--- src/rtl/conversor_bcd_pkg.sv ---
// -----------------------------------------------------------------------------
// conversor_bcd_pkg
//
// Shared definitions for the signed-binary to two-digit BCD converter:
//   - estado_t       : FSM state encoding (OCIOSO, CONVERTE, FIM)
//   - DIGITO_TRACO   : display code for a dash (overflow indication)
//   - DIGITO_APAGADO : display code for a blank digit
//   - LIMITE_DISPLAY : largest magnitude the two-digit display can show
//   - modulo_de()    : absolute value of an 8-bit two's-complement number
//
// Optional feature macro used by the converter: CONVERSOR_BCD_ZERO_BLANK_EN
// -----------------------------------------------------------------------------
package conversor_bcd_pkg;

    typedef enum logic [1:0] {
        OCIOSO   = 2'd0,
        CONVERTE = 2'd1,
        FIM      = 2'd2
    } estado_t;

    localparam logic [3:0] DIGITO_TRACO   = 4'hF;
    localparam logic [3:0] DIGITO_APAGADO = 4'hA;
    localparam logic [7:0] LIMITE_DISPLAY = 8'd99;

    // Number of double-dabble iterations: one per low magnitude bit.
    localparam int unsigned N_ITERACOES = 7;

    // Absolute value as an 8-bit unsigned quantity. -128 maps to 128,
    // which still fits in 8 unsigned bits.
    function automatic logic [7:0] modulo_de(input logic [7:0] valor);
        modulo_de = valor[7] ? (~valor + 8'd1) : valor;
    endfunction

endpackage

--- src/rtl/conversor_bcd_ajuste.sv ---
// -----------------------------------------------------------------------------
// ajuste_bcd
//
// Combinational add-3 correction for one BCD nibble in the double-dabble
// algorithm: a nibble of 5 or more gets 3 added so that the following left
// shift carries correctly into the next decimal digit.
//
// Ports:
//   digito    in  [3:0]  BCD nibble before correction
//   corrigido out [3:0]  nibble after the conditional +3
// -----------------------------------------------------------------------------
module ajuste_bcd (
    input  logic [3:0] digito,
    output logic [3:0] corrigido
);

    always_comb begin
        if (digito >= 4'd5) begin
            corrigido = digito + 4'd3;
        end else begin
            corrigido = digito;
        end
    end

endmodule

--- src/rtl/conversor_bcd.sv ---
// -----------------------------------------------------------------------------
// conversor_bcd
//
// Converts an 8-bit signed value into a sign flag plus two BCD digits for a
// double-digit 7-segment display. Conversion uses a sequential double-dabble
// over the low 7 magnitude bits, one iteration per clock, giving a fixed
// latency of 8 edges from the accepted start request to the pronto pulse.
// Magnitudes above 99 (including -128) show dashes on both digits.
//
// Handshake: inicio is a request sampled on a rising edge only while idle
// (ocupado=0); it is ignored otherwise. entrada is captured on that same
// edge. ocupado is high from the accepting edge until the result edge, and
// pronto pulses for exactly one cycle as the new results appear. Since the
// FSM is already idle during the pronto cycle, a request held in that cycle
// is accepted, so back-to-back conversions complete every 9 cycles.
//
// Ports:
//   clock    in        rising-edge clock
//   reset    in        asynchronous active-high reset
//   inicio   in        start request
//   entrada  in  [7:0] signed two's-complement value to convert
//   ocupado  out       conversion in progress
//   pronto   out       one-cycle pulse, results valid
//   sinal    out       negative flag for the display sign input
//   dezena   out [3:0] tens digit or display code
//   unidade  out [3:0] units digit or display code
//   estado   out       current FSM state, for observation
//
// Configuration macro: CONVERSOR_BCD_ZERO_BLANK_EN
//   defined   -> a tens digit of 0 is shown as blank (DIGITO_APAGADO)
//   undefined -> the tens digit is always the true digit (or dash)
// -----------------------------------------------------------------------------
module conversor_bcd
    import conversor_bcd_pkg::*;
(
    input  logic       clock,
    input  logic       reset,
    input  logic       inicio,
    input  logic [7:0] entrada,
    output logic       ocupado,
    output logic       pronto,
    output logic       sinal,
    output logic [3:0] dezena,
    output logic [3:0] unidade,
    output estado_t    estado
);

    // Shift register layout: [14:11] tens, [10:7] units, [6:0] binary bits
    // still to be shifted in.
    localparam int LARGURA_DESLOC = 15;

    logic [LARGURA_DESLOC-1:0] desloc;
    logic [LARGURA_DESLOC-1:0] desloc_prox;
    logic [2:0]                contador;
    logic                      sinal_cap;
    logic                      estouro_cap;

    logic [7:0]                modulo;
    logic [3:0]                dezena_ajust;
    logic [3:0]                unidade_ajust;
    logic [3:0]                dezena_final;
    logic [3:0]                unidade_final;

    // -------------------------------------------------------------------------
    // Combinational datapath
    // -------------------------------------------------------------------------
    assign modulo = modulo_de(entrada);

    ajuste_bcd u_ajuste_dezena (
        .digito    (desloc[14:11]),
        .corrigido (dezena_ajust)
    );

    ajuste_bcd u_ajuste_unidade (
        .digito    (desloc[10:7]),
        .corrigido (unidade_ajust)
    );

    // Correct both nibbles, then shift the whole register left by one.
    assign desloc_prox = {dezena_ajust[2:0], unidade_ajust, desloc[6:0], 1'b0};

    // Display codes presented at the result edge.
    always_comb begin
        dezena_final  = desloc[14:11];
        unidade_final = desloc[10:7];
        if (estouro_cap) begin
            dezena_final  = DIGITO_TRACO;
            unidade_final = DIGITO_TRACO;
        end else begin
`ifdef CONVERSOR_BCD_ZERO_BLANK_EN
            if (desloc[14:11] == 4'd0) begin
                dezena_final = DIGITO_APAGADO;
            end
`endif
        end
    end

    // -------------------------------------------------------------------------
    // FSM with registered outputs
    // -------------------------------------------------------------------------
    always_ff @(posedge clock or posedge reset) begin
        if (reset) begin
            estado      <= OCIOSO;
            ocupado     <= 1'b0;
            pronto      <= 1'b0;
            sinal       <= 1'b0;
            dezena      <= 4'h0;
            unidade     <= 4'h0;
            desloc      <= '0;
            contador    <= 3'd0;
            sinal_cap   <= 1'b0;
            estouro_cap <= 1'b0;
        end else begin
            pronto <= 1'b0;
            unique case (estado)
                OCIOSO: begin
                    if (inicio) begin
                        sinal_cap   <= entrada[7];
                        estouro_cap <= (modulo > LIMITE_DISPLAY);
                        // Only the low 7 bits are converted; anything that
                        // needs bit 7 is an overflow and shows dashes.
                        desloc      <= {8'd0, modulo[6:0]};
                        contador    <= 3'd0;
                        ocupado     <= 1'b1;
                        estado      <= CONVERTE;
                    end
                end

                CONVERTE: begin
                    desloc   <= desloc_prox;
                    contador <= contador + 3'd1;
                    if (contador == 3'(N_ITERACOES - 1)) begin
                        estado <= FIM;
                    end
                end

                FIM: begin
                    sinal   <= sinal_cap;
                    dezena  <= dezena_final;
                    unidade <= unidade_final;
                    pronto  <= 1'b1;
                    ocupado <= 1'b0;
                    estado  <= OCIOSO;
                end

                default: begin
                    ocupado <= 1'b0;
                    estado  <= OCIOSO;
                end
            endcase
        end
    end

endmodule

--- config.mk ---
export PLATFORM = asap7
export DESIGN_NAME = conversor_bcd
export DESIGN_NICKNAME = d
export VERILOG_FILES = /design/src/rtl/conversor_bcd_pkg.sv /design/src/rtl/conversor_bcd_ajuste.sv /design/src/rtl/conversor_bcd.sv
export SDC_FILE = /design/constraint.sdc
export NUM_CORES = 1
export LEC_CHECK = 0
export BUFFER_PORTS_ARGS = -buffer_cell BUFx3_ASAP7_75t_R
export CAP_MARGIN = 20
export CORE_MARGIN = 1
export CORE_UTILIZATION = 30
export CORNER = WC
export CTS_CLUSTER_SIZE = 10
export DETAILED_ROUTE_END_ITERATION = 8
export GPL_TIMING_DRIVEN = 0
export PLACE_DENSITY = 0.58
export SLEW_MARGIN = 0
export SYNTH_ARGS = -nofsm -noshare
export SYNTH_HDL_FRONTEND = slang
export SYNTH_SLANG_ARGS = --single-unit
--- constraint.sdc ---
# times in ps, capacitances in fF
create_clock -name clock -period 510 [get_ports clock]
set_input_delay 25.5 -clock clock [delete_from_list [all_inputs] [get_ports clock]]
set_output_delay 25.5 -clock clock [all_outputs]
set_load 2 [all_outputs]
==> results of run 1 <==
## metal layers
layer	share of wire	wire length (microns)
M2	0.42	189
M4	0.089	40
M3	0.46	207
M6	0	0
M7	0	0
M5	0.027	12
## registers in the layout (all words and copies together), names as in the netlist, 2 cells and up
name	cells
desloc	15
estado	2
contador	3
unidade	4
dezena	4
## stage by stage
stage	util	setup WS, ps	std cells	power [mW]
floorplan	-	145	210	0.219
detailed placement	0.372	116	301	0.249
global route	0.384	97.5	315	0.290
finish	0.384	111	315	0.278
global placement	0.369	118	300	0.247
CTS	0.384	109	314	0.280
## report_power, final
group          leakage, nW  switching, mW  internal (mW)  total, mW
sequential            73.5         0.0224         0.0908      0.113
combinational          215         0.0647         0.0686      0.133
clock                 7.54         0.0189         0.0122     0.0311
## how the worst max path moves through the flow
stage          cells after the start          to  slack (ps)
2_1_floorplan                      6  desloc[14]         145
3_3_place_gp                       6  desloc[14]         118
3_5_place_dp                       6  desloc[14]         116
4_1_cts                            6  desloc[14]         109
5_1_grt                            6  desloc[14]          98
6_report                           6  desloc[14]         111
## worst reg2reg max path, stage by stage, from the launching register on
cell and delay, ps:
DFFASRHQNx1 131, INVx1 34, BUFx3 49, NAND2x1 28, BUFx3 54, OR3x1 57
OAI21x1 14
## layout make-up
cell class | count | area (sq um) | area share
flip-flops and latches | 33 | 12.5 | 0.384
multi-input cells | 106 | 11.4 | 0.349
repair buffers | 29 | 2.62 | 0.0805
well taps | 68 | 1.98 | 0.0609
tie cells | 33 | 1.44 | 0.0443
inverters | 26 | 1.17 | 0.0358
plain buffers | 12 | 0.919 | 0.0282
clock buffers | 8 | 0.583 | 0.0179
## repair_timing
item	4_1_cts	5_1_grt
endpoints found under the hold margin	16	1
endpoints found under the setup margin	0	0
hold buffers	5	1
## layout by cell type, fill, tap and decap left out, types with 2 or more instances in the layout
cell	synthesis	routed
AND4x1	2	2
INVx1	25	24
NOR2x1	4	4
NAND2x1	13	13
BUFx3	3	25
OAI22x1	7	7
OAI21x1	4	4
AOI21x1	9	9
AND2x2	2	2
AO32x1	3	3
OR4x1	2	2
AND3x1	15	15
OR5x1	2	2
TIEHIx1	1	33
OA211x2	4	4
OA21x2	8	8
DFFASRHQNx1	33	33
XNOR2x2	6	6
BUFx2	9	23
AO21x1	14	14
INVx2	1	2
OR3x1	4	4
## cells by family (layout without fill, tap and decap cells)
kind of cell | Yosys count | count (layout) | synth area share
buffers and inverters | 38 | 75 | 0.0797
other | 1 | 33 | 0.00168
AND/OR/NAND/NOR | 46 | 46 | 0.164
flip-flops | 33 | 33 | 0.481
XOR/XNOR | 7 | 7 | 0.0438
AO/OA/AOI/OAI | 53 | 53 | 0.229
==> flow_metrics.tcl, run 1 <==
set metrics [dict create \
    status "finished clean" \
    placed_area_sq_um 31.6 \
    num_io_pins 24 \
    cp.buffers_inverters 3 \
    initial_core_util 0.307 \
    drc 0 \
    vias_per_cell 5.58 \
    area_growth_syn_to_layout_pct 25.4 \
    synth_area_leaders "DFFASRHQNx1 (48%), AND3x1 (5.1%), AO21x1 (4.7%)" \
    grt.busiest_layer "M2" \
    netlist.area_leader.share 0.481 \
    drive_gt1_frac 0.300 \
    drv_cap 0 \
    hold_path_class "input port to flip-flop" \
    relSlewSlack 0.659 \
    diodes 0 \
    portBuffers 22 \
    first_iter_violations 34 \
    cts_buffers 5 \
    synth-seq-cells 33 \
    rr_endpoint "desloc[14]" \
    use_m4 0.0190 \
    clkSlewWorstSetupHoldPaths_ps 44 \
    worstSetupPathType "flip-flop to flip-flop" \
    fin_area_sq_um 32.6 \
    p_leak_nw 296 \
    hold_end "desloc[0]" \
    final_nets 257 \
    r2r-start "estado[0]" \
    die_area_sq_um 128 \
    core_area_sq_um 84.8 \
    syn_inst 178 \
    die_w_microns 11.3 \
    path_cells "INVx1, BUFx3, NAND2x1, BUFx3, OR3x1, OAI21x1" \
    syn_area_per_cell_sq_um 0.146 \
    final-hold-violation-count 0 \
    period_needed_ps 399 \
    yosys_warnings 1 \
    cts.sinks 33 \
    synth.distinct_cells 29 \
    grt_pass1_wl_microns 767 \
    setup_viol 0 \
    max_stage_delay_ps 131 \
    cts_tree "built" \
    ir_worst_vdd_mv 1.72 \
    yosysMostFrequentCell "DFFASRHQNx1" \
    antenna_left 0 \
    fillers 453 \
    setup-tns-final_ps 0 \
    synth.cell_area_sq_um 26.0 \
    row_count 34 \
    whs_path_depth 3 \
    drt_wl_total_microns 449 \
    wire_per_inst_microns 1.43 \
    dr.pass1.iters 3 \
    setup.worst_path.start "estado[0]" \
    synth_area_leader_cell "DFFASRHQNx1" \
    critPathTopFamily "buffers and inverters" \
    synth_commonest_cells "DFFASRHQNx1 (33), INVx1 (25), AND3x1 (15)" \
    grt_max_degree 21 \
    htree_levels 2 \
    fin_worst_skew_ps 6.75 \
    post-route-period-util 0.783 \
    crit_arrival_ps 442 \
    r2r_cells 6 \
    cp-start-kind "flip-flop" \
    place.gp.congestion 0.530 \
    dr_total_vias 1758 \
    grt.overflow.total 0 \
    cp_max_fo 10 \
    synth_top_flop_cell "DFFASRHQNx1" \
    cts-root-buf "BUFx2" \
    worst_pin_slew_ps 109 \
    slew_viol_final 0 \
    grt_util_m2 0.111 \
    m3_usage 0.0882 \
    async_flop_share 1.00 \
    grt_usage 0.0476 \
    cp_common_cell "BUFx3" \
    die_h_microns 11.3 \
    hold_start "entrada[0]" \
    clock_latency_ps 75 \
    fmax_mhz 2500 \
    crit_path_end_kind "flip-flop" \
    grt_pass1_vias 1647 \
    required_ps 553 \
    cts_max_path_buffers 2 \
    cts_setup_buffers 0 \
    timing.hold.ws_ps 6.64 \
    rrSetupSlack_ps 111 \
    worst_path_max_delay_cell "DFFASRHQNx1" \
    ys_seq_area_frac 0.481 \
    rsz0062_at_grt "false" \
    postCtsResizedCells 0 \
    powerDensity_mw_per_mm2 8530 \
    place_hpwl_microns 337 \
]
Power figures use the tool's default switching activity.
==> run 2, diff against run 1 <==
--- a/config.mk
+++ b/config.mk
@@ -13,7 +13,7 @@
 export CTS_CLUSTER_SIZE = 10
 export DETAILED_ROUTE_END_ITERATION = 8
 export GPL_TIMING_DRIVEN = 0
-export PLACE_DENSITY = 0.58
+export PLACE_DENSITY = 0.59
 export SLEW_MARGIN = 0
 export SYNTH_ARGS = -nofsm -noshare
 export SYNTH_HDL_FRONTEND = slang
==> constraint.sdc (replaced) <==
# times in ps, capacitances in fF
create_clock -name clock -period 322 [get_ports clock]
set_input_delay 16.1 -clock clock [delete_from_list [all_inputs] [get_ports clock]]
set_output_delay 16.1 -clock clock [all_outputs]
set_load 2 [all_outputs]
==> run 2 against run 1 <==
The run now ends with setup timing unresolved; fmax grew 23%; sequential cell count is the same; routed wire length grew 6.5%; sequential power grew 58%; count of clock-buffer cells in the layout is the same; non-clock buffer count grew 19; clock skew grew 1.7 ps; utilization grew 2.7 points; die area is the same; largest cell class unchanged.
==> flow_metrics.tcl, run 2 (synthesis results as in run 1) <==
set metrics [dict create \
    status "finished, violations left" \
    failed_checks "setup timing" \
    timing.hold.ws_ps 7.17 \
    grt_pass1_vias 1793 \
    vias_per_cell 5.48 \
    num_io_pins 24 \
    crit_arrival_ps 374 \
    dr.pass1.iters 3 \
    m2Wirelength_microns 192 \
    initial_core_util 0.307 \
    area_growth_syn_to_layout_pct 34.2 \
    crit_path_end_kind "flip-flop" \
    fin_area_sq_um 34.9 \
    fmax_mhz 3070 \
    cp-start-kind "flip-flop" \
    drc 0 \
    htree_levels 2 \
    ir_worst_vdd_mv 3.44 \
    multi_input_area_sq_um 11.6 \
    p_total_mw 0.491 \
    place_hpwl_microns 344 \
    post-route-period-util 1.01 \
    rsz0062_at_grt "true" \
    required_ps 371 \
    worstSetupPathType "flip-flop to flip-flop" \
    wire_per_inst_microns 1.43 \
    fin_worst_skew_ps 8.50 \
    grt_usage 0.0501 \
    clock_latency_ps 78 \
    portBuffers 22 \
    cts_buffers 5 \
    cts.sinks 33 \
    diodes 0 \
    core_area_sq_um 84.8 \
    grt_pass1_wl_microns 805 \
    pre_cts_ws_ps -42.6 \
    clkSlewWorstSetupHoldPaths_ps 51 \
    ff_latch_area_sq_um 12.5 \
    wl_m4_microns 33 \
    placed_area_sq_um 31.8 \
    place.gp.congestion 0.538 \
    cts-root-buf "BUFx2" \
    drv_cap 0 \
    setup_viol 2 \
    powerDensity_mw_per_mm2 14100 \
    grt_max_degree 20 \
    die_w_microns 11.3 \
    wl_m3_microns 243 \
    grt.overflow.total 0 \
    cts_tree "built" \
    fillers 451 \
    slew_viol_final 0 \
    largestRegisters "desloc x15, dezena x4, unidade x4" \
    first_iter_violations 55 \
    regMostFlops "desloc" \
    die_h_microns 11.3 \
    drt_wl_total_microns 478 \
    final_nets 276 \
    final_cell_mix "DFFASRHQNx1 (33), TIEHIx1 (33), BUFx2 (31), BUFx3 (29), INVx1 (22)" \
    relSlewSlack 0.679 \
    drive_gt1_frac 0.368 \
    row_count 34 \
    p_leak_nw 343 \
    final_util 0.411 \
    largest_reg_flops 15 \
    cp_max_fo 7 \
    cts_max_path_buffers 2 \
    final-hold-violation-count 0 \
    worst_pin_slew_ps 103 \
    dr_total_vias 1829 \
    antenna_left 0 \
    period_needed_ps 325 \
    die_area_sq_um 128 \
    finalWorstSetupSlack_ps -3.32 \
    hold_path_class "input port to flip-flop" \
]
-- run 2: changes by cell type in the layout (fill, tap and decap cells not counted), moves of 2 or more --
cell    change
BUFx2       +8
BUFx6f      +5
BUFx3       +4
BUFx10      +2
INVx1       -2
INVx2       +2
-- run 2: layout make-up --
| cell class | instances | area share |
|---|---|---|
| Buffer | 10 | 0.0284 |
| Clock buffer | 8 | 0.0243 |
| Inverter | 26 | 0.0343 |
| Multi-Input combinational cell | 106 | 0.332 |
| Sequential cell | 33 | 0.359 |
| Tap cell | 68 | 0.0569 |
| Tie cell | 33 | 0.0414 |
| Timing Repair Buffer | 50 | 0.124 |
-- run 2: per-stage QoR --
step / std cells / setup TNS [ps]
after floorplan: 210 / -85.4
after global placement: 300 / -334
after detailed placement: 301 / -400
after CTS: 325 / -35.4
after global routing: 334 / -71.9
final: 334 / -5.26
-- run 2: path summary, 6_finish.rpt --
path | start | endpoint | slack (ps) | depth (start not counted)
min reg2reg | dezena[2] | dezena[2] | 82 | 1
max in group asynchronous | reset | sinal_cap | 182 | 6
min | inicio | desloc[10] | 7 | 4
max reg2reg | estado[0] | desloc[4] | -3 | 5
min in group asynchronous | reset | unidade[1] | 26 | 5
max | estado[0] | desloc[4] | -3 | 5
-- run 2: critical path, cell delays in order (launching register included) --
cell         delay (ps)
DFFASRHQNx1         114
INVx2                27
BUFx6f               33
OAI21x1              39
AO32x1               65
AOI21x1              19
-- run 2: what timing repair did --
item | CTS | global route
gates resized for setup | 2 | 6
endpoints found under the hold margin | 19 | 10
pin swaps | 5 | 5
setup buffers | 8 | 6
cloned | 0 | 2
setup endpoints to repair | 24 | 12
hold buffers | 9 | 2
-- run 2: routing by layer --
| layer | share of wire | track usage |
|---|---|---|
| M2 | 0.40 | 0.106 |
| M3 | 0.51 | 0.103 |
| M4 | 0.069 | 0.0222 |
| M5 | 0.017 | 0.0143 |
| M6 | 0 | 0 |
| M7 | 0 | 0 |
-- run 2: power by group --
part           internal, mW  switching, mW
combinational         0.133          0.112
sequential            0.144         0.0347
clock                0.0350         0.0314
total                 0.312          0.178
==> run 3, diff against run 2 <==
--- a/config.mk
+++ b/config.mk
@@ -8,12 +8,12 @@
 export BUFFER_PORTS_ARGS = -buffer_cell BUFx3_ASAP7_75t_R
 export CAP_MARGIN = 20
 export CORE_MARGIN = 1
-export CORE_UTILIZATION = 30
+export CORE_UTILIZATION = 52
 export CORNER = WC
 export CTS_CLUSTER_SIZE = 10
 export DETAILED_ROUTE_END_ITERATION = 8
 export GPL_TIMING_DRIVEN = 0
-export PLACE_DENSITY = 0.59
+export PLACE_DENSITY = 0.86
 export SLEW_MARGIN = 0
 export SYNTH_ARGS = -nofsm -noshare
 export SYNTH_HDL_FRONTEND = slang
==> run 3 against run 2 <==
The flow still finishes with violations (setup timing); largest cell class unchanged; register-to-register slack worse by 2 ps; routed wire length down 0.84%; clock skew up 0.30 ps; first-iteration DRC count down 60%; sequential power about the same; utilization up 31 points; critical path depth up 1.
==> flow_metrics.tcl, run 3 (synthesis results as in run 1) <==
set metrics [dict create \
    status "finished, violations left" \
    failed_checks "setup timing" \
    drive_gt1_frac 0.374 \
    ff_latch_area_sq_um 12.5 \
    cts.sinks 33 \
    fmax_mhz 3060 \
    place_hpwl_microns 334 \
    finalWorstSetupSlack_ps -5.12 \
    die_area_sq_um 82.2 \
    die_h_microns 9.07 \
    initial_core_util 0.548 \
    crit_arrival_ps 371 \
    setup_viol 4 \
    p_total_mw 0.481 \
    first_iter_violations 22 \
    multi_input_area_sq_um 11.5 \
    regMostFlops "desloc" \
    cp-start-kind "flip-flop" \
    m2Wirelength_microns 168 \
    die_w_microns 9.07 \
    vias_per_cell 5.83 \
    slew_viol_final 0 \
    grt_pass1_vias 1761 \
    final_common_cell "BUFx3" \
    fin_area_sq_um 34.4 \
    place.gp.congestion 0.496 \
    cts_max_path_buffers 2 \
    final_nets 280 \
    worstSetupPathType "flip-flop to flip-flop" \
    portBuffers 22 \
    dr.pass1.iters 3 \
    cp_max_fo 8 \
    crit_path_end_kind "flip-flop" \
    wl_m4_microns 45 \
    drv_cap 0 \
    fillers 248 \
    period_needed_ps 327 \
    post-route-period-util 1.02 \
    clock_latency_ps 77 \
    grt_max_degree 21 \
    htree_levels 2 \
    largestRegisters "desloc x15, dezena x4, unidade x4" \
    timing.hold.ws_ps 8.30 \
    dr_total_vias 1864 \
    antenna_left 0 \
    dpl.cell_count 283 \
    cts_tree "built" \
    placed_area_sq_um 31.3 \
    worst_pin_slew_ps 107 \
    clkSlewWorstSetupHoldPaths_ps 46 \
    wl_m3_microns 251 \
    hold_path_class "input port to flip-flop" \
    final-hold-violation-count 0 \
    powerDensity_mw_per_mm2 14000 \
    grt_usage 0.0776 \
    fin_worst_skew_ps 8.80 \
    instances_no_fill 320 \
    cts_buffers 5 \
    grt.overflow.total 0 \
    grt_pass1_wl_microns 786 \
    relSlewSlack 0.665 \
    required_ps 366 \
    rsz0062_at_grt "true" \
    row_count 25 \
    wire_per_inst_microns 1.48 \
    highest_layer "M5" \
    p_leak_nw 343 \
    ir_worst_vdd_mv 3.22 \
    core_area_sq_um 47.4 \
    diodes 0 \
    final_util 0.726 \
    largest_reg_flops 15 \
    cts-root-buf "BUFx2" \
    area_growth_syn_to_layout_pct 32.4 \
    drt_wl_total_microns 474 \
    num_io_pins 24 \
    final_cell_mix "BUFx3 (34), DFFASRHQNx1 (33), TIEHIx1 (33), BUFx2 (32), INVx1 (22)" \
    drc 0 \
]
## run 3: changes by cell type in the layout (fill, tap and decap cells not counted), sizes merged
cell	previous run	this run
BUF	68	71
INV	26	27
## run 3: area by class of cell
type / instances / share of cell area
flip-flops and latches: 33 / 0.364
multi-input cells: 106 / 0.336
repair buffers: 53 / 0.131
well taps: 50 / 0.0424
tie cells: 33 / 0.0419
inverters: 26 / 0.0347
plain buffers: 11 / 0.0314
clock buffers: 7 / 0.0178
clock inverters: 1 / 0.00212
## run 3: what timing repair did
item,4_1_cts,5_1_grt
resized for setup,3,5
gates cloned,0,1
endpoints found under the setup margin,28,10
hold buffers,9,2
pin swaps,2,4
endpoints found under the hold margin,18,6
setup buffers,9,9
## run 3: worst paths after layout
kind | from | end | slack [ps] | cells after the start
worst max-delay path | estado[0] | desloc[14] | -5 | 6
worst min-delay path | entrada[5] | desloc[5] | 8 | 3
worst max register to register | estado[0] | desloc[14] | -5 | 6
worst min register to register | dezena[0] | dezena[0] | 82 | 1
max in group asynchronous | reset | desloc[3] | 195 | 6
min in group asynchronous | reset | pronto | 29 | 5
## run 3: power by group
group	internal [mW]	switching [mW]	total, mW	leakage (nW)
clock network	0.0239	0.0313	0.0552	10.0
registers	0.144	0.0331	0.177	73.5
logic	0.134	0.115	0.249	259
total	0.302	0.179	0.481	343
## run 3: routing by layer
metal  vias up  global-route usage
M7           -                   0
M6           0                   0
M5           0              0.0227
M4          11              0.0310
M3          78               0.165
M2        1024               0.158
M1         751                   -
## run 3: through the flow
| stage | TNS (ps) | setup slack, ps |
|---|---|---|
| 6_report | -10.4 | -5.12 |
| 5_1_grt | -92.7 | -14.6 |
| 4_1_cts | -10.9 | -8.12 |
| 3_5_place_dp | -436 | -38.0 |
| 3_3_place_gp | -353 | -35.1 |
| 2_1_floorplan | -85.4 | -20.8 |
## run 3: critical path: stages, from the launching register on
cell and delay (ps):
DFFASRHQNx1 117, INVx2 29, BUFx6f 34, NAND2x2 16
BUFx6f 34, OR3x1 50, OAI21x1 14
